<file path="src/rtl/initialization_command_sequencer_if.sv">
// Write-side and command-word-enable signals between the CPU write path, the
// initialization command sequencer and the command word registers.
interface initialization_command_sequencer_if;
    logic       write_strobe;
    logic       address_0;
    logic [7:0] internal_data_bus;
    logic [7:0] command_data;
    logic       write_initial_command_word_1;
    logic       write_initial_command_word_2;
    logic       write_initial_command_word_3;
    logic       write_initial_command_word_4;
    logic       write_operation_control_word_1;
    logic       write_operation_control_word_2;
    logic       write_operation_control_word_3;
    logic       initialization_in_progress;
    logic       end_of_initialization;

    modport master (
        output write_strobe, address_0, internal_data_bus,
        input  command_data,
        input  write_initial_command_word_1, write_initial_command_word_2,
        input  write_initial_command_word_3, write_initial_command_word_4,
        input  write_operation_control_word_1, write_operation_control_word_2,
        input  write_operation_control_word_3,
        input  initialization_in_progress, end_of_initialization
    );

    modport slave (
        input  write_strobe, address_0, internal_data_bus,
        output command_data,
        output write_initial_command_word_1, write_initial_command_word_2,
        output write_initial_command_word_3, write_initial_command_word_4,
        output write_operation_control_word_1, write_operation_control_word_2,
        output write_operation_control_word_3,
        output initialization_in_progress, end_of_initialization
    );
endinterface

</file>
<file path="src/rtl/initialization_command_sequencer.sv">
// 8259A command decoder: classifies CPU writes as ICW1-4 / OCW1-3, runs the
// initialization sequence and emits registered one-cycle write enables.
module initialization_command_sequencer #(
    parameter bit IGNORE_WRITES_BEFORE_ICW1 = 1'b1
) (
    input logic                                clock,
    input logic                                reset_n,
    initialization_command_sequencer_if.slave  bus
);
    typedef enum logic [2:0] {
        StWaitIcw1,
        StWaitIcw2,
        StWaitIcw3,
        StWaitIcw4,
        StReady
    } state_e;

    localparam int unsigned PIcw1 = 0;
    localparam int unsigned PIcw2 = 1;
    localparam int unsigned PIcw3 = 2;
    localparam int unsigned PIcw4 = 3;
    localparam int unsigned POcw1 = 4;
    localparam int unsigned POcw2 = 5;
    localparam int unsigned POcw3 = 6;

    state_e     state_q, state_d;
    logic       cascade_q, cascade_d;
    logic       icw4_needed_q, icw4_needed_d;
    logic       in_progress_q, in_progress_d;
    logic       eoi_q, eoi_d;
    logic [6:0] pulse_q, pulse_d;
    logic [7:0] data_q, data_d;
    logic       is_icw1;
    logic       decode_ocw;

    assign is_icw1 = ~bus.address_0 & bus.internal_data_bus[4];

    always_ff @(posedge clock or negedge reset_n) begin
        if (!reset_n) begin
            state_q       <= StWaitIcw1;
            cascade_q     <= 1'b0;
            icw4_needed_q <= 1'b0;
            in_progress_q <= 1'b0;
            eoi_q         <= 1'b0;
            pulse_q       <= '0;
            data_q        <= 8'h00;
        end else begin
            state_q       <= state_d;
            cascade_q     <= cascade_d;
            icw4_needed_q <= icw4_needed_d;
            in_progress_q <= in_progress_d;
            eoi_q         <= eoi_d;
            pulse_q       <= pulse_d;
            data_q        <= data_d;
        end
    end

    always_comb begin
        state_d       = state_q;
        cascade_d     = cascade_q;
        icw4_needed_d = icw4_needed_q;
        in_progress_d = in_progress_q;
        eoi_d         = 1'b0;
        pulse_d       = '0;
        decode_ocw    = 1'b0;
        data_d        = bus.write_strobe ? bus.internal_data_bus : data_q;

        if (bus.write_strobe) begin
            if (is_icw1) begin
                // ICW1 restarts the sequence from any state; SNGL=0 means cascade.
                pulse_d[PIcw1] = 1'b1;
                cascade_d      = ~bus.internal_data_bus[1];
                icw4_needed_d  = bus.internal_data_bus[0];
                in_progress_d  = 1'b1;
                state_d        = StWaitIcw2;
            end else begin
                case (state_q)
                    StWaitIcw1: decode_ocw = ~IGNORE_WRITES_BEFORE_ICW1;
                    StWaitIcw2: begin
                        if (bus.address_0) begin
                            pulse_d[PIcw2] = 1'b1;
                            if (cascade_q)          state_d = StWaitIcw3;
                            else if (icw4_needed_q) state_d = StWaitIcw4;
                            else                    state_d = StReady;
                        end
                    end
                    StWaitIcw3: begin
                        if (bus.address_0) begin
                            pulse_d[PIcw3] = 1'b1;
                            state_d        = icw4_needed_q ? StWaitIcw4 : StReady;
                        end
                    end
                    StWaitIcw4: begin
                        if (bus.address_0) begin
                            pulse_d[PIcw4] = 1'b1;
                            state_d        = StReady;
                        end
                    end
                    StReady:    decode_ocw = 1'b1;
                    default:    state_d = StWaitIcw1;
                endcase

                // D4 is known to be 0 here whenever A0=0, since ICW1 was excluded.
                if (decode_ocw) begin
                    if (bus.address_0)                  pulse_d[POcw1] = 1'b1;
                    else if (bus.internal_data_bus[3])  pulse_d[POcw3] = 1'b1;
                    else                                pulse_d[POcw2] = 1'b1;
                end

                if (state_q != StReady && state_q != StWaitIcw1 && state_d == StReady) begin
                    eoi_d         = 1'b1;
                    in_progress_d = 1'b0;
                end
            end
        end
    end

    assign bus.command_data                   = data_q;
    assign bus.write_initial_command_word_1   = pulse_q[PIcw1];
    assign bus.write_initial_command_word_2   = pulse_q[PIcw2];
    assign bus.write_initial_command_word_3   = pulse_q[PIcw3];
    assign bus.write_initial_command_word_4   = pulse_q[PIcw4];
    assign bus.write_operation_control_word_1 = pulse_q[POcw1];
    assign bus.write_operation_control_word_2 = pulse_q[POcw2];
    assign bus.write_operation_control_word_3 = pulse_q[POcw3];
    assign bus.initialization_in_progress     = in_progress_q;
    assign bus.end_of_initialization          = eoi_q;
endmodule

</file>
<file path="src/flat_wrapper.sv">
// flat-port wrapper written by rule: the top's interface ports become plain ports
module initialization_command_sequencer_flat 
#(
    parameter bit IGNORE_WRITES_BEFORE_ICW1 = 1'b1
)
  (clock, reset_n, bus_write_strobe, bus_address_0, bus_internal_data_bus, bus_command_data, bus_write_initial_command_word_1, bus_write_initial_command_word_2, bus_write_initial_command_word_3, bus_write_initial_command_word_4, bus_write_operation_control_word_1, bus_write_operation_control_word_2, bus_write_operation_control_word_3, bus_initialization_in_progress, bus_end_of_initialization);
  initialization_command_sequencer_if bus_i ();
  input logic clock;
  input logic reset_n;
  input wire logic [$bits(bus_i.write_strobe)-1:0] bus_write_strobe;
  input wire logic [$bits(bus_i.address_0)-1:0] bus_address_0;
  input wire logic [$bits(bus_i.internal_data_bus)-1:0] bus_internal_data_bus;
  output wire logic [$bits(bus_i.command_data)-1:0] bus_command_data;
  output wire logic [$bits(bus_i.write_initial_command_word_1)-1:0] bus_write_initial_command_word_1;
  output wire logic [$bits(bus_i.write_initial_command_word_2)-1:0] bus_write_initial_command_word_2;
  output wire logic [$bits(bus_i.write_initial_command_word_3)-1:0] bus_write_initial_command_word_3;
  output wire logic [$bits(bus_i.write_initial_command_word_4)-1:0] bus_write_initial_command_word_4;
  output wire logic [$bits(bus_i.write_operation_control_word_1)-1:0] bus_write_operation_control_word_1;
  output wire logic [$bits(bus_i.write_operation_control_word_2)-1:0] bus_write_operation_control_word_2;
  output wire logic [$bits(bus_i.write_operation_control_word_3)-1:0] bus_write_operation_control_word_3;
  output wire logic [$bits(bus_i.initialization_in_progress)-1:0] bus_initialization_in_progress;
  output wire logic [$bits(bus_i.end_of_initialization)-1:0] bus_end_of_initialization;
  assign bus_i.write_strobe = bus_write_strobe;
  assign bus_i.address_0 = bus_address_0;
  assign bus_i.internal_data_bus = bus_internal_data_bus;
  assign bus_command_data = bus_i.command_data;
  assign bus_write_initial_command_word_1 = bus_i.write_initial_command_word_1;
  assign bus_write_initial_command_word_2 = bus_i.write_initial_command_word_2;
  assign bus_write_initial_command_word_3 = bus_i.write_initial_command_word_3;
  assign bus_write_initial_command_word_4 = bus_i.write_initial_command_word_4;
  assign bus_write_operation_control_word_1 = bus_i.write_operation_control_word_1;
  assign bus_write_operation_control_word_2 = bus_i.write_operation_control_word_2;
  assign bus_write_operation_control_word_3 = bus_i.write_operation_control_word_3;
  assign bus_initialization_in_progress = bus_i.initialization_in_progress;
  assign bus_end_of_initialization = bus_i.end_of_initialization;
  initialization_command_sequencer #(.IGNORE_WRITES_BEFORE_ICW1(IGNORE_WRITES_BEFORE_ICW1)) u_core (.clock(clock), .reset_n(reset_n), .bus(bus_i));
endmodule
</file>
<file path="config.mk">
export PLATFORM = asap7
export DESIGN_NAME = initialization_command_sequencer_flat
export DESIGN_NICKNAME = d
export VERILOG_FILES = /design/src/rtl/initialization_command_sequencer_if.sv /design/src/rtl/initialization_command_sequencer.sv /design/src/flat_wrapper.sv
export SDC_FILE = /design/constraint.sdc
export NUM_CORES = 1
export LEC_CHECK = 0
export ABC_AREA = 1
export BUFFER_PORTS_ARGS = -buffer_cell BUFx2_ASAP7_75t_R
export CAP_MARGIN = 5
export CORE_MARGIN = 1.2
export CORE_UTILIZATION = 53
export CORNER = BC
export DETAILED_ROUTE_END_ITERATION = 6
export PLACE_DENSITY_LB_ADDON = 0.3
export SLEW_MARGIN = 40
export SYNTH_ARGS = -nofsm -noshare
export SYNTH_HDL_FRONTEND = slang
export SYNTH_SLANG_ARGS = --single-unit
</file>
<file path="constraint.sdc">
# times in ps, capacitances in fF
create_clock -name clock -period 150 [get_ports clock]
set_input_delay 15 -clock clock [delete_from_list [all_inputs] [get_ports clock]]
set_output_delay 15 -clock clock [all_outputs]
set_load 5 [all_outputs]
</file>
==> flow_summary.yaml, run 1 <==
layout:
  instances_no_fill: 220
  fillers: 145
  nNetsFinal: 196
  fin_area_um2: 21.6
  syn_to_final_growth_pct: 35.2
  diodes: 0
  drive_gt1_share_pct: 34.6
synthesis:
  syn-cell-area_um2: 16.0
  synthCells: 113
  postSynthAreaPerCell_um2: 0.142
  synth_compound_area_share_pct: 15.0
  synth_xor_area_share_pct: 0
  synth-simple-area-share_pct: 22.3
  yosys_warnings: 1
  ys_ff_latch: 22
  synth_fa_ha_area_share_pct: 0
  synth_comb_area_leader: "simple AND/OR/NAND/NOR gates"
  ys_types: 23
  ys_seq_area_share_pct: 52.1
clock_network:
  tritoncts: "built"
  cts-root-buf: "BUFx2"
  cts_sinks: 22
  ctsLongestPathBuffers: 2
  clk_pin_slew_ps: 27
  clkLatencyLatePin_ps: 35
  cts_inserted_buffers: 3
  h-tree-depth: 1
sta:
  post-route-period-util_pct: 98.4
  fin_skew_ps: 3.23
  fmax_mhz: 6770
  hold_violations: 0
  fin_setup_tns_ps: 0
  worst_pin_slew_ps: 57.1
  slew_headroom_pct: 82.2
  worst_slack_ps: 2.37
  fin_crit_ps: 148
  drv_slew: 0
  finalSetupViolCount: 0
  rsz0062_at_grt: "true"
run_status:
  status: "complete, no violations"
global_routing:
  grt_pass1_wl_um: 493
  grt_pass1_vias: 1134
  track_usage_pct: 6.39
  grt_start_max_net_pins: 18
  overflow: 0
floorplan:
  rows: 19
  top_level_ports: 29
  fp.coreArea_um2: 27.7
  start_util_pct: 57.7
  die_height_um: 7.89
  die_area_um2: 62.3
  die_w_um: 7.89
worst_setup_path:
  arrival_ps: 169
  cpPeakStageDelay_ps: 58
  crit_top_cell: "AOI21x1"
  startpoint_type: "flip-flop"
  worstPathMaxFanout: 5
  crit_type: "reg2reg"
  cp.required_ps: 172
  slowest_stage: "DFFASRHQNx1"
  worstSetupEndpointType: "flip-flop"
  path_cells: "INVx3 -> NOR3x2 -> AOI21x1 -> AOI21x1 -> OAI21x1"
routing:
  wl_m2_um: 97
  wl_m3_um: 161
  routed_wl_um: 313
  num_vias: 1206
  drcViolationCount: 0
  detail-route-antenna-nets: 0
  vias_per_cell: 5.48
  top_layer_used: "M5"
  first_pass_iters: 2
  m4_length_um: 32
  wl_per_cell_um: 1.42
  dr.first_iter.drc_count: 18
power_and_ir_drop:
  power.density_nw_per_um2: 25100
  ir_worst_vdd_uv: 12800
  power_leakage_nw: 9.42
placement:
  globalplace.congestion: 0.474
  dpl.cell_count: 201
  port-buffer-count: 28
  dp_hpwl_um: 223
  placed_area_um2: 20.1
  place_ws_ps: 2.07
job:
  max_cap_viol_count: 0
worst_hold_path:
  hold_path.class: "in2reg"
synth_stat cells:
cell | number | area [um2]
NOR3x2 | 1 | 0.292
AND2x2 | 3 | 0.262
BUFx6f | 1 | 0.146
AND3x4 | 1 | 0.204
AO21x1 | 11 | 0.962
INVx3 | 1 | 0.0729
AND3x1 | 2 | 0.175
BUFx3 | 1 | 0.0875
AND4x2 | 2 | 0.233
NAND2x1 | 12 | 1.05
OA21x2 | 1 | 0.102
TIEHIx1 | 1 | 0.0437
INVx2 | 2 | 0.117
AOI211x1 | 1 | 0.175
OAI21x1 | 5 | 0.583
AO32x1 | 1 | 0.117
DFFASRHQNx1 | 22 | 8.34
NOR3x1 | 1 | 0.160
INVx1 | 26 | 1.14
AND5x1 | 2 | 0.233
AOI21x1 | 4 | 0.467
NOR2x1 | 11 | 0.962
BUFx2 | 1 | 0.0729
per-stage QoR:
stage | hold WS, ps | power, mW | util (%)
after global placement | 26.2 | 0.424 | 72.6
final | 1.25 | 0.543 | 78.1
after floorplan | -1.90 | 0.378 | -
after detailed placement | 26.5 | 0.427 | 72.6
after global routing | -0.632 | 0.566 | 78.1
after CTS | 1.48 | 0.519 | 76.3
sequential cells by signal, summed over array words and instances, names as in the netlist:
signal and flops:
u_core.bus.end_of_initialization 1, u_core.icw4_needed_q 1, u_core.bus.initialization_in_progress 1, u_core.pulse_q 7, u_core.cascade_q 1, u_core.state_q 3
u_core.bus.command_data 8
layout by cell type, fill, tap and decap left out, drive strengths merged:
cell type,count
AO32,1
AO21,11
AND2,3
AND3,3
NOR2,11
AND4,2
TIEHI,22
OA21,1
NAND2,12
DFFASRHQN,22
OAI21,5
AOI211,1
BUF,51
INV,29
NOR3,2
AOI21,4
AND5,2
logic make-up (layout without fill, tap and decap cells):
| family | after synthesis | count (layout) |
|---|---|---|
| buffers and inverters | 32 | 80 |
| flip-flops | 22 | 22 |
| AO/OA/AOI/OAI | 23 | 23 |
| AND/OR/NAND/NOR | 35 | 35 |
| other | 1 | 22 |
power breakdown:
group	leakage, nW	total, mW	switching, mW	internal, mW
Sequential	2.41	0.216	0.0235	0.193
Clock	0.130	0.0906	0.0631	0.0275
Combinational	6.87	0.236	0.141	0.0955
path summary, 6_finish.rpt:
check	startpoint	end	slack, ps	cells past startpoint
worst min-delay path	bus_internal_data_bus[0]	u_core.bus.command_data[0]	1	3
max in group asynchronous	reset_n	u_core.bus.command_data[4]	93	5
min in group asynchronous	reset_n	u_core.pulse_q[5]	7	4
worst max-delay path	u_core.state_q[0]	u_core.bus.initialization_in_progress	2	5
worst min register to register	u_core.bus.initialization_in_progress	u_core.bus.initialization_in_progress	39	1
worst max register to register	u_core.state_q[0]	u_core.bus.initialization_in_progress	2	5
layout make-up:
cell class              instances  area, um2  area share [%]
clock buffers                   3      0.219            1.01
inverters                      29       1.33            6.14
multi-input cells              58       6.04            27.9
flip-flops and latches         22       8.34            38.6
well taps                      38       1.11            5.12
tie cells                      22      0.962            4.45
repair buffers                 48       3.63            16.8
layer usage:
| layer | vias to the layer above | track usage, % |
|---|---|---|
| M4 | 17 | 2.34 |
| M6 | 0 | 0 |
| M1 | 462 | - |
| M2 | 651 | 12.2 |
| M3 | 76 | 13.4 |
| M7 | - | 0 |
| M5 | 0 | 3.32 |
what timing repair did:
item	in CTS	in global routing
hold buffers	11	0
setup endpoints to repair	0	3
hold endpoints to repair	31	0
setup buffers	0	5
resized for setup	0	1
critical path: cells and delay by family (launching register included):
family | cells | cell delay, ps
AO/OA/AOI/OAI | 3 | 39
AND/OR/NAND/NOR | 1 | 17
flip-flops | 1 | 58
buffers and inverters | 1 | 17
(Power assumes the default switching activity.)
==> inputs of run 2 (changes only) <==
--- a/config.mk
+++ b/config.mk
@@ -8,11 +8,13 @@
 export ABC_AREA = 1
 export BUFFER_PORTS_ARGS = -buffer_cell BUFx2_ASAP7_75t_R
 export CAP_MARGIN = 5
-export CORE_MARGIN = 1.2
+export CORE_MARGIN = 1
 export CORE_UTILIZATION = 53
 export CORNER = BC
+export CTS_CLUSTER_SIZE = 40
 export DETAILED_ROUTE_END_ITERATION = 6
 export PLACE_DENSITY_LB_ADDON = 0.3
+export REMOVE_ABC_BUFFERS = 1
 export SLEW_MARGIN = 40
 export SYNTH_ARGS = -nofsm -noshare
 export SYNTH_HDL_FRONTEND = slang
==> run 2 against run 1 <==
Against the previous run: register-to-register slack is essentially flat; first-iteration DRC count grew to 3.1 times the previous value; largest cell class unchanged; setup slack got worse by 0.51 ps; wire length decreased by 6.1%; combinational power down 5%; clock skew fell by 0.52 ps; power increased by 0.12%; worst hold slack better by 0.54 ps; sequential share of layout area down 0.36 points; die area decreased by 9.9%; non-clock buffer count increased by 2.
==> flow_summary.yaml, run 2 (synthesized netlist as in run 1, its figures left out) <==
global_routing:
  overflow: 0
  grt_pass1_wl_um: 499
  grt_start_max_net_pins: 23
  track_usage_pct: 6.77
  grt_pass1_vias: 1179
clock_network:
  ctsLongestPathBuffers: 2
  clk_pin_slew_ps: 29
  cts_sinks: 22
  clkLatencyLatePin_ps: 36
  cts_resized: 0
  tritoncts: "built"
  cts-root-buf: "BUFx2"
  cts_inserted_buffers: 3
  h-tree-depth: 1
sta:
  hold_slack_ps: 1.78
  fin_skew_ps: 2.71
  worst_pin_slew_ps: 69.8
  fmax_mhz: 6750
  rsz0062_at_grt: "true"
  slew_headroom_pct: 78.2
  hold_violations: 0
  finalSetupViolCount: 0
  fin_setup_tns_ps: 0
  post-route-period-util_pct: 98.8
  drv_slew: 0
  worst_slack_ps: 1.86
  fin_crit_ps: 148
worst_setup_path:
  slowest_stage: "DFFASRHQNx1"
  critPathBufInv: 2
  arrival_ps: 171
  worstSetupEndpointType: "flip-flop"
  worstPathMaxFanout: 4
  cp_top_family: "flip-flops"
  startpoint_type: "flip-flop"
  cpPeakStageDelay_ps: 56
  cp.required_ps: 173
  path_cells: "INVx2 -> NAND2x1 -> AOI211x1 -> INVx1 -> AOI21x1 -> OAI21x1"
  crit_type: "reg2reg"
power_and_ir_drop:
  power_leakage_nw: 9.46
  power.density_nw_per_um2: 24900
  ir_worst_vdd_uv: 12900
  power_uw: 544
layout:
  nNetsFinal: 198
  drive_gt1_share_pct: 35.1
  final_common_cell: "BUFx2"
  largest_reg_flops: 8
  syn_to_final_growth_pct: 36.5
  layout_common_cells: "BUFx2, INVx1, DFFASRHQNx1, TIEHIx1, NAND2x1"
  fin_area_um2: 21.8
  fillers: 148
  diodes: 0
routing:
  wl_per_cell_um: 1.31
  first_pass_iters: 2
  drcViolationCount: 0
  routed_wl_um: 294
  dr.first_iter.drc_count: 56
  num_vias: 1176
  detail-route-antenna-nets: 0
  vias_per_cell: 5.23
floorplan:
  top_level_ports: 29
  start_util_pct: 54.3
  rows: 20
  die_area_um2: 56.1
  die_height_um: 7.49
  fp.coreArea_um2: 29.5
  die_w_um: 7.49
run_status:
  status: "complete, no violations"
placement:
  dp_hpwl_um: 217
  port-buffer-count: 28
  globalplace.congestion: 0.499
  place_ws_ps: 3.17
  placed_area_um2: 20.3
worst_hold_path:
  hold_path.class: "in2reg"
job:
  max_cap_viol_count: 0
## run 2: changes by cell type in the layout (fill, tap and decap cells not counted), sizes merged
cell	delta
INV	+1
BUF	+2
## run 2: report_power, final
part,switching (mW),internal (mW),leakage [nW]
Combinational,0.135,0.0903,6.87
Sequential,0.0242,0.193,2.41
Clock,0.0704,0.0312,0.179
Total,0.230,0.315,9.46
## run 2: layout make-up
| type | count | area (um2) | share of cell area, % |
|---|---|---|---|
| clock buffers | 3 | 0.219 | 1.00 |
| clock inverters | 1 | 0.0729 | 0.334 |
| inverters | 29 | 1.33 | 6.08 |
| multi-input cells | 58 | 5.98 | 27.4 |
| flip-flops and latches | 22 | 8.34 | 38.2 |
| well taps | 40 | 1.17 | 5.34 |
| tie cells | 22 | 0.962 | 4.41 |
| repair buffers | 50 | 3.76 | 17.2 |
## run 2: final timing paths
kind / from / depth (start not counted) / slack (ps) / endpoint
min: bus_write_strobe / 2 / 2 / u_core.bus.command_data[7]
min in group asynchronous: reset_n / 3 / 8 / u_core.bus.command_data[6]
max in group asynchronous: reset_n / 3 / 126 / u_core.pulse_q[2]
max: u_core.state_q[1] / 6 / 2 / u_core.bus.initialization_in_progress
min reg2reg: u_core.bus.initialization_in_progress / 1 / 38 / u_core.bus.initialization_in_progress
max reg2reg: u_core.state_q[1] / 6 / 2 / u_core.bus.initialization_in_progress
## run 2: timing repair
item                                   in CTS  in global routing
setup endpoints to repair                   1                  4
hold buffers                               13                  1
endpoints found under the hold margin      32                  1
setup buffers                               0                  3
pin swaps                                   1                  1
## run 2: metal layers
metal / wire, um / part of all wire [%] / global-route usage [%]
M2: 95 / 32 / 13.1
M3: 160 / 54 / 14.8
M4: 27 / 9.2 / 2.76
M5: 10 / 3.4 / 2.30
M6: 0 / 0 / 0
M7: 0 / 0 / 0
## run 2: stage by stage
stage          std cells  util (%)
2_1_floorplan        131         -
3_3_place_gp         204      68.8
3_5_place_dp         204      68.8
4_1_cts              221      73.0
5_1_grt              225      74.1
6_report             225      74.1
==> inputs of run 3 (changes only) <==
--- a/config.mk
+++ b/config.mk
@@ -5,7 +5,6 @@
 export SDC_FILE = /design/constraint.sdc
 export NUM_CORES = 1
 export LEC_CHECK = 0
-export ABC_AREA = 1
 export BUFFER_PORTS_ARGS = -buffer_cell BUFx2_ASAP7_75t_R
 export CAP_MARGIN = 5
 export CORE_MARGIN = 1
@@ -14,7 +13,6 @@
 export CTS_CLUSTER_SIZE = 40
 export DETAILED_ROUTE_END_ITERATION = 6
 export PLACE_DENSITY_LB_ADDON = 0.3
-export REMOVE_ABC_BUFFERS = 1
 export SLEW_MARGIN = 40
 export SYNTH_ARGS = -nofsm -noshare
 export SYNTH_HDL_FRONTEND = slang
==> run 3 against run 2 <==
Against the previous run: the run now ends with negative setup slack unresolved; critical endpoint is now u_core.state_q[2]; highest routed layer unchanged; wire length decreased by 7.1%; area after synthesis decreased by 4.4%; via count decreased by 5.8%.
==> flow_summary.yaml, run 3 <==
power_and_ir_drop:
  power.density_nw_per_um2: 26800
  clkPwrFrac_pct: 17.0
  power.internal_uw: 327
  power_leakage_nw: 9.07
  switchingPower_uw: 204
  p_seq_share_pct: 43.4
  combPwrFrac_pct: 39.6
  p_sw_share_pct: 38.4
  ir_worst_vdd_uv: 14100
synthesis:
  synth_area_leaders: "DFFASRHQNx1, AND2x2, INVx1"
  synth_top_flop_cell: "DFFASRHQNx1"
  synth_compound_area_share_pct: 14.2
  ys_seq_area_share_pct: 54.5
  yosysMostFrequentCell: "DFFASRHQNx1"
  ys_types: 24
  synth_xor_area_share_pct: 0
  yosysTopAreaCell: "DFFASRHQNx1"
  yosysTopAreaCellShare_pct: 54.5
  synth-simple-area-share_pct: 18.8
  synth_common_cells: "DFFASRHQNx1, INVx1, AND2x2, AO21x1, AND3x1"
  async_flop_share_pct: 100
  syn-cell-area_um2: 15.3
  synth_comb_area_leader: "simple AND/OR/NAND/NOR gates"
  yosys_warnings: 1
  ys_ff_latch: 22
  synth_fa_ha_area_share_pct: 0
  synthCells: 106
  postSynthAreaPerCell_um2: 0.144
worst_setup_path:
  cp.required_ps: 173
  arrival_ps: 173
  worstPathMaxFanout: 6
  worstSetupEndpointType: "flip-flop"
  crit_type: "reg2reg"
  r2r_cells: 4
  startpoint_type: "flip-flop"
  r2r_slack_ps: -0.006
layout:
  regArea_um2: 8.34
  final_common_cell: "BUFx2"
  fillers: 137
  syn_to_final_growth_pct: 29.1
  nNetsFinal: 177
  layout_common_cells: "BUFx2, DFFASRHQNx1, TIEHIx1"
  multi_input_area_um2: 5.04
  drive_gt1_share_pct: 41.7
  diodes: 0
  fin_area_um2: 19.7
  largest_reg_flops: 8
placement:
  globalplace.congestion: 0.518
  port-buffer-count: 28
  placed_area_um2: 18.9
  dp_hpwl_um: 212
clock_network:
  tritoncts: "built"
  cts_sinks: 22
  clkLatencyLatePin_ps: 35
  cts-root-buf: "BUFx2"
  clk_pin_slew_ps: 27
  h-tree-depth: 1
  ctsLongestPathBuffers: 2
  cts_inserted_buffers: 3
  cts_setup_buffers: 0
routing:
  drcViolationCount: 0
  dr.first_iter.drc_count: 22
  vias_per_cell: 5.51
  first_pass_iters: 2
  routed_wl_um: 273
  wl_per_cell_um: 1.36
  num_vias: 1108
  detail-route-antenna-nets: 0
floorplan:
  fp.coreArea_um2: 27.1
  die_w_um: 7.37
  top_level_ports: 29
  rows: 19
  start_util_pct: 56.3
  die_area_um2: 54.3
  die_height_um: 7.37
global_routing:
  grt_pass1_wl_um: 462
  track_usage_pct: 6.83
  grt_pass1_vias: 1109
  grt_start_max_net_pins: 17
  overflow: 0
sta:
  finalSetupViolCount: 1
  fin_setup_tns_ps: -0.00552
  fin_crit_ps: 150
  worst_slack_ps: -0.00552
  fin_skew_ps: 3.75
  post-route-period-util_pct: 100
  drv_slew: 0
  rsz0062_at_grt: "true"
  slew_headroom_pct: 81.5
  fmax_mhz: 6670
  hold_violations: 0
  worst_pin_slew_ps: 59.2
job:
  max_cap_viol_count: 0
worst_hold_path:
  holdPathStages: 3
  hold_path.class: "in2reg"
run_status:
  violations: "negative setup slack"
  status: "complete, but fails checks"
[run 3: cell count changes in the layout (fill, tap and decap cells not counted), moves of 6 or more]
cell / previous run / this run
AND2x2: 3 / 13
NAND2x1: 12 / 2
NOR2x1: 11 / 2
BUFx3: 8 / 2
[run 3: critical path: stages, from the launching register on]
cell and delay [ps]:
DFFASRHQNx1 65, INVx4 13, OA21x2 20, OA211x2 23, OR2x6 16
[run 3: power groups by stage]
stage               combinational (mW)  sequential [mW]  clock (mW)
finish                           0.210            0.230      0.0903
global route                     0.218            0.232      0.0956
CTS                              0.210            0.230      0.0902
detailed placement               0.204            0.235           0
global placement                 0.200            0.234           0
floorplan                        0.180            0.227           0
[run 3: metrics by stage]
step	total power [mW]	std cells	setup WS, ps	util, %	hold WS [ps]
floorplan	0.406	127	1.11	-	-1.90
detailed placement	0.439	189	3.55	69.5	26.3
global route	0.545	201	-3.25	72.7	0.854
CTS	0.530	201	0.248	72.7	2.03
finish	0.530	201	-0.00552	72.7	1.34
global placement	0.434	189	6.68	69.5	25.6
[run 3: cell type report]
class | instances | area share [%]
tap | 38 | 5.61
multi-input combinational | 52 | 25.6
timing repair buffer | 39 | 14.5
clock buffer | 3 | 1.11
sequential | 22 | 42.2
inverter | 25 | 6.06
tie | 22 | 4.87
[run 3: metal layers]
metal	global-route usage (%)	share of wire [%]	routed length (um)	up-vias
M3	15.9	55	151	73
M1	-	-	-	421
M4	2.63	10	28	21
M7	0	0	0	-
M6	0	0	0	0
M5	1.71	4.0	11	0
M2	12.8	30	82	593
[run 3: worst paths after layout]
kind	from	endpoint
max	u_core.state_q[0]	u_core.state_q[2]
min	bus_internal_data_bus[5]	u_core.bus.command_data[5]
max reg2reg	u_core.state_q[0]	u_core.state_q[2]
min reg2reg	u_core.bus.initialization_in_progress	u_core.bus.initialization_in_progress
max in group asynchronous	reset_n	u_core.bus.command_data[4]
min in group asynchronous	reset_n	u_core.pulse_q[4]
[run 3: timing repair]
action	4_1_cts	5_1_grt
endpoints found under the hold margin	28	0
hold buffers	9	0
resized for setup	0	0
endpoints found under the setup margin	0	1
[run 3: kinds of logic after synthesis]
| kind of cell | after synthesis |
|---|---|
| AND/OR/NAND/NOR | 31 |
| buffers and inverters | 31 |
| flip-flops | 22 |
| AO/OA/AOI/OAI | 21 |
| other | 1 |
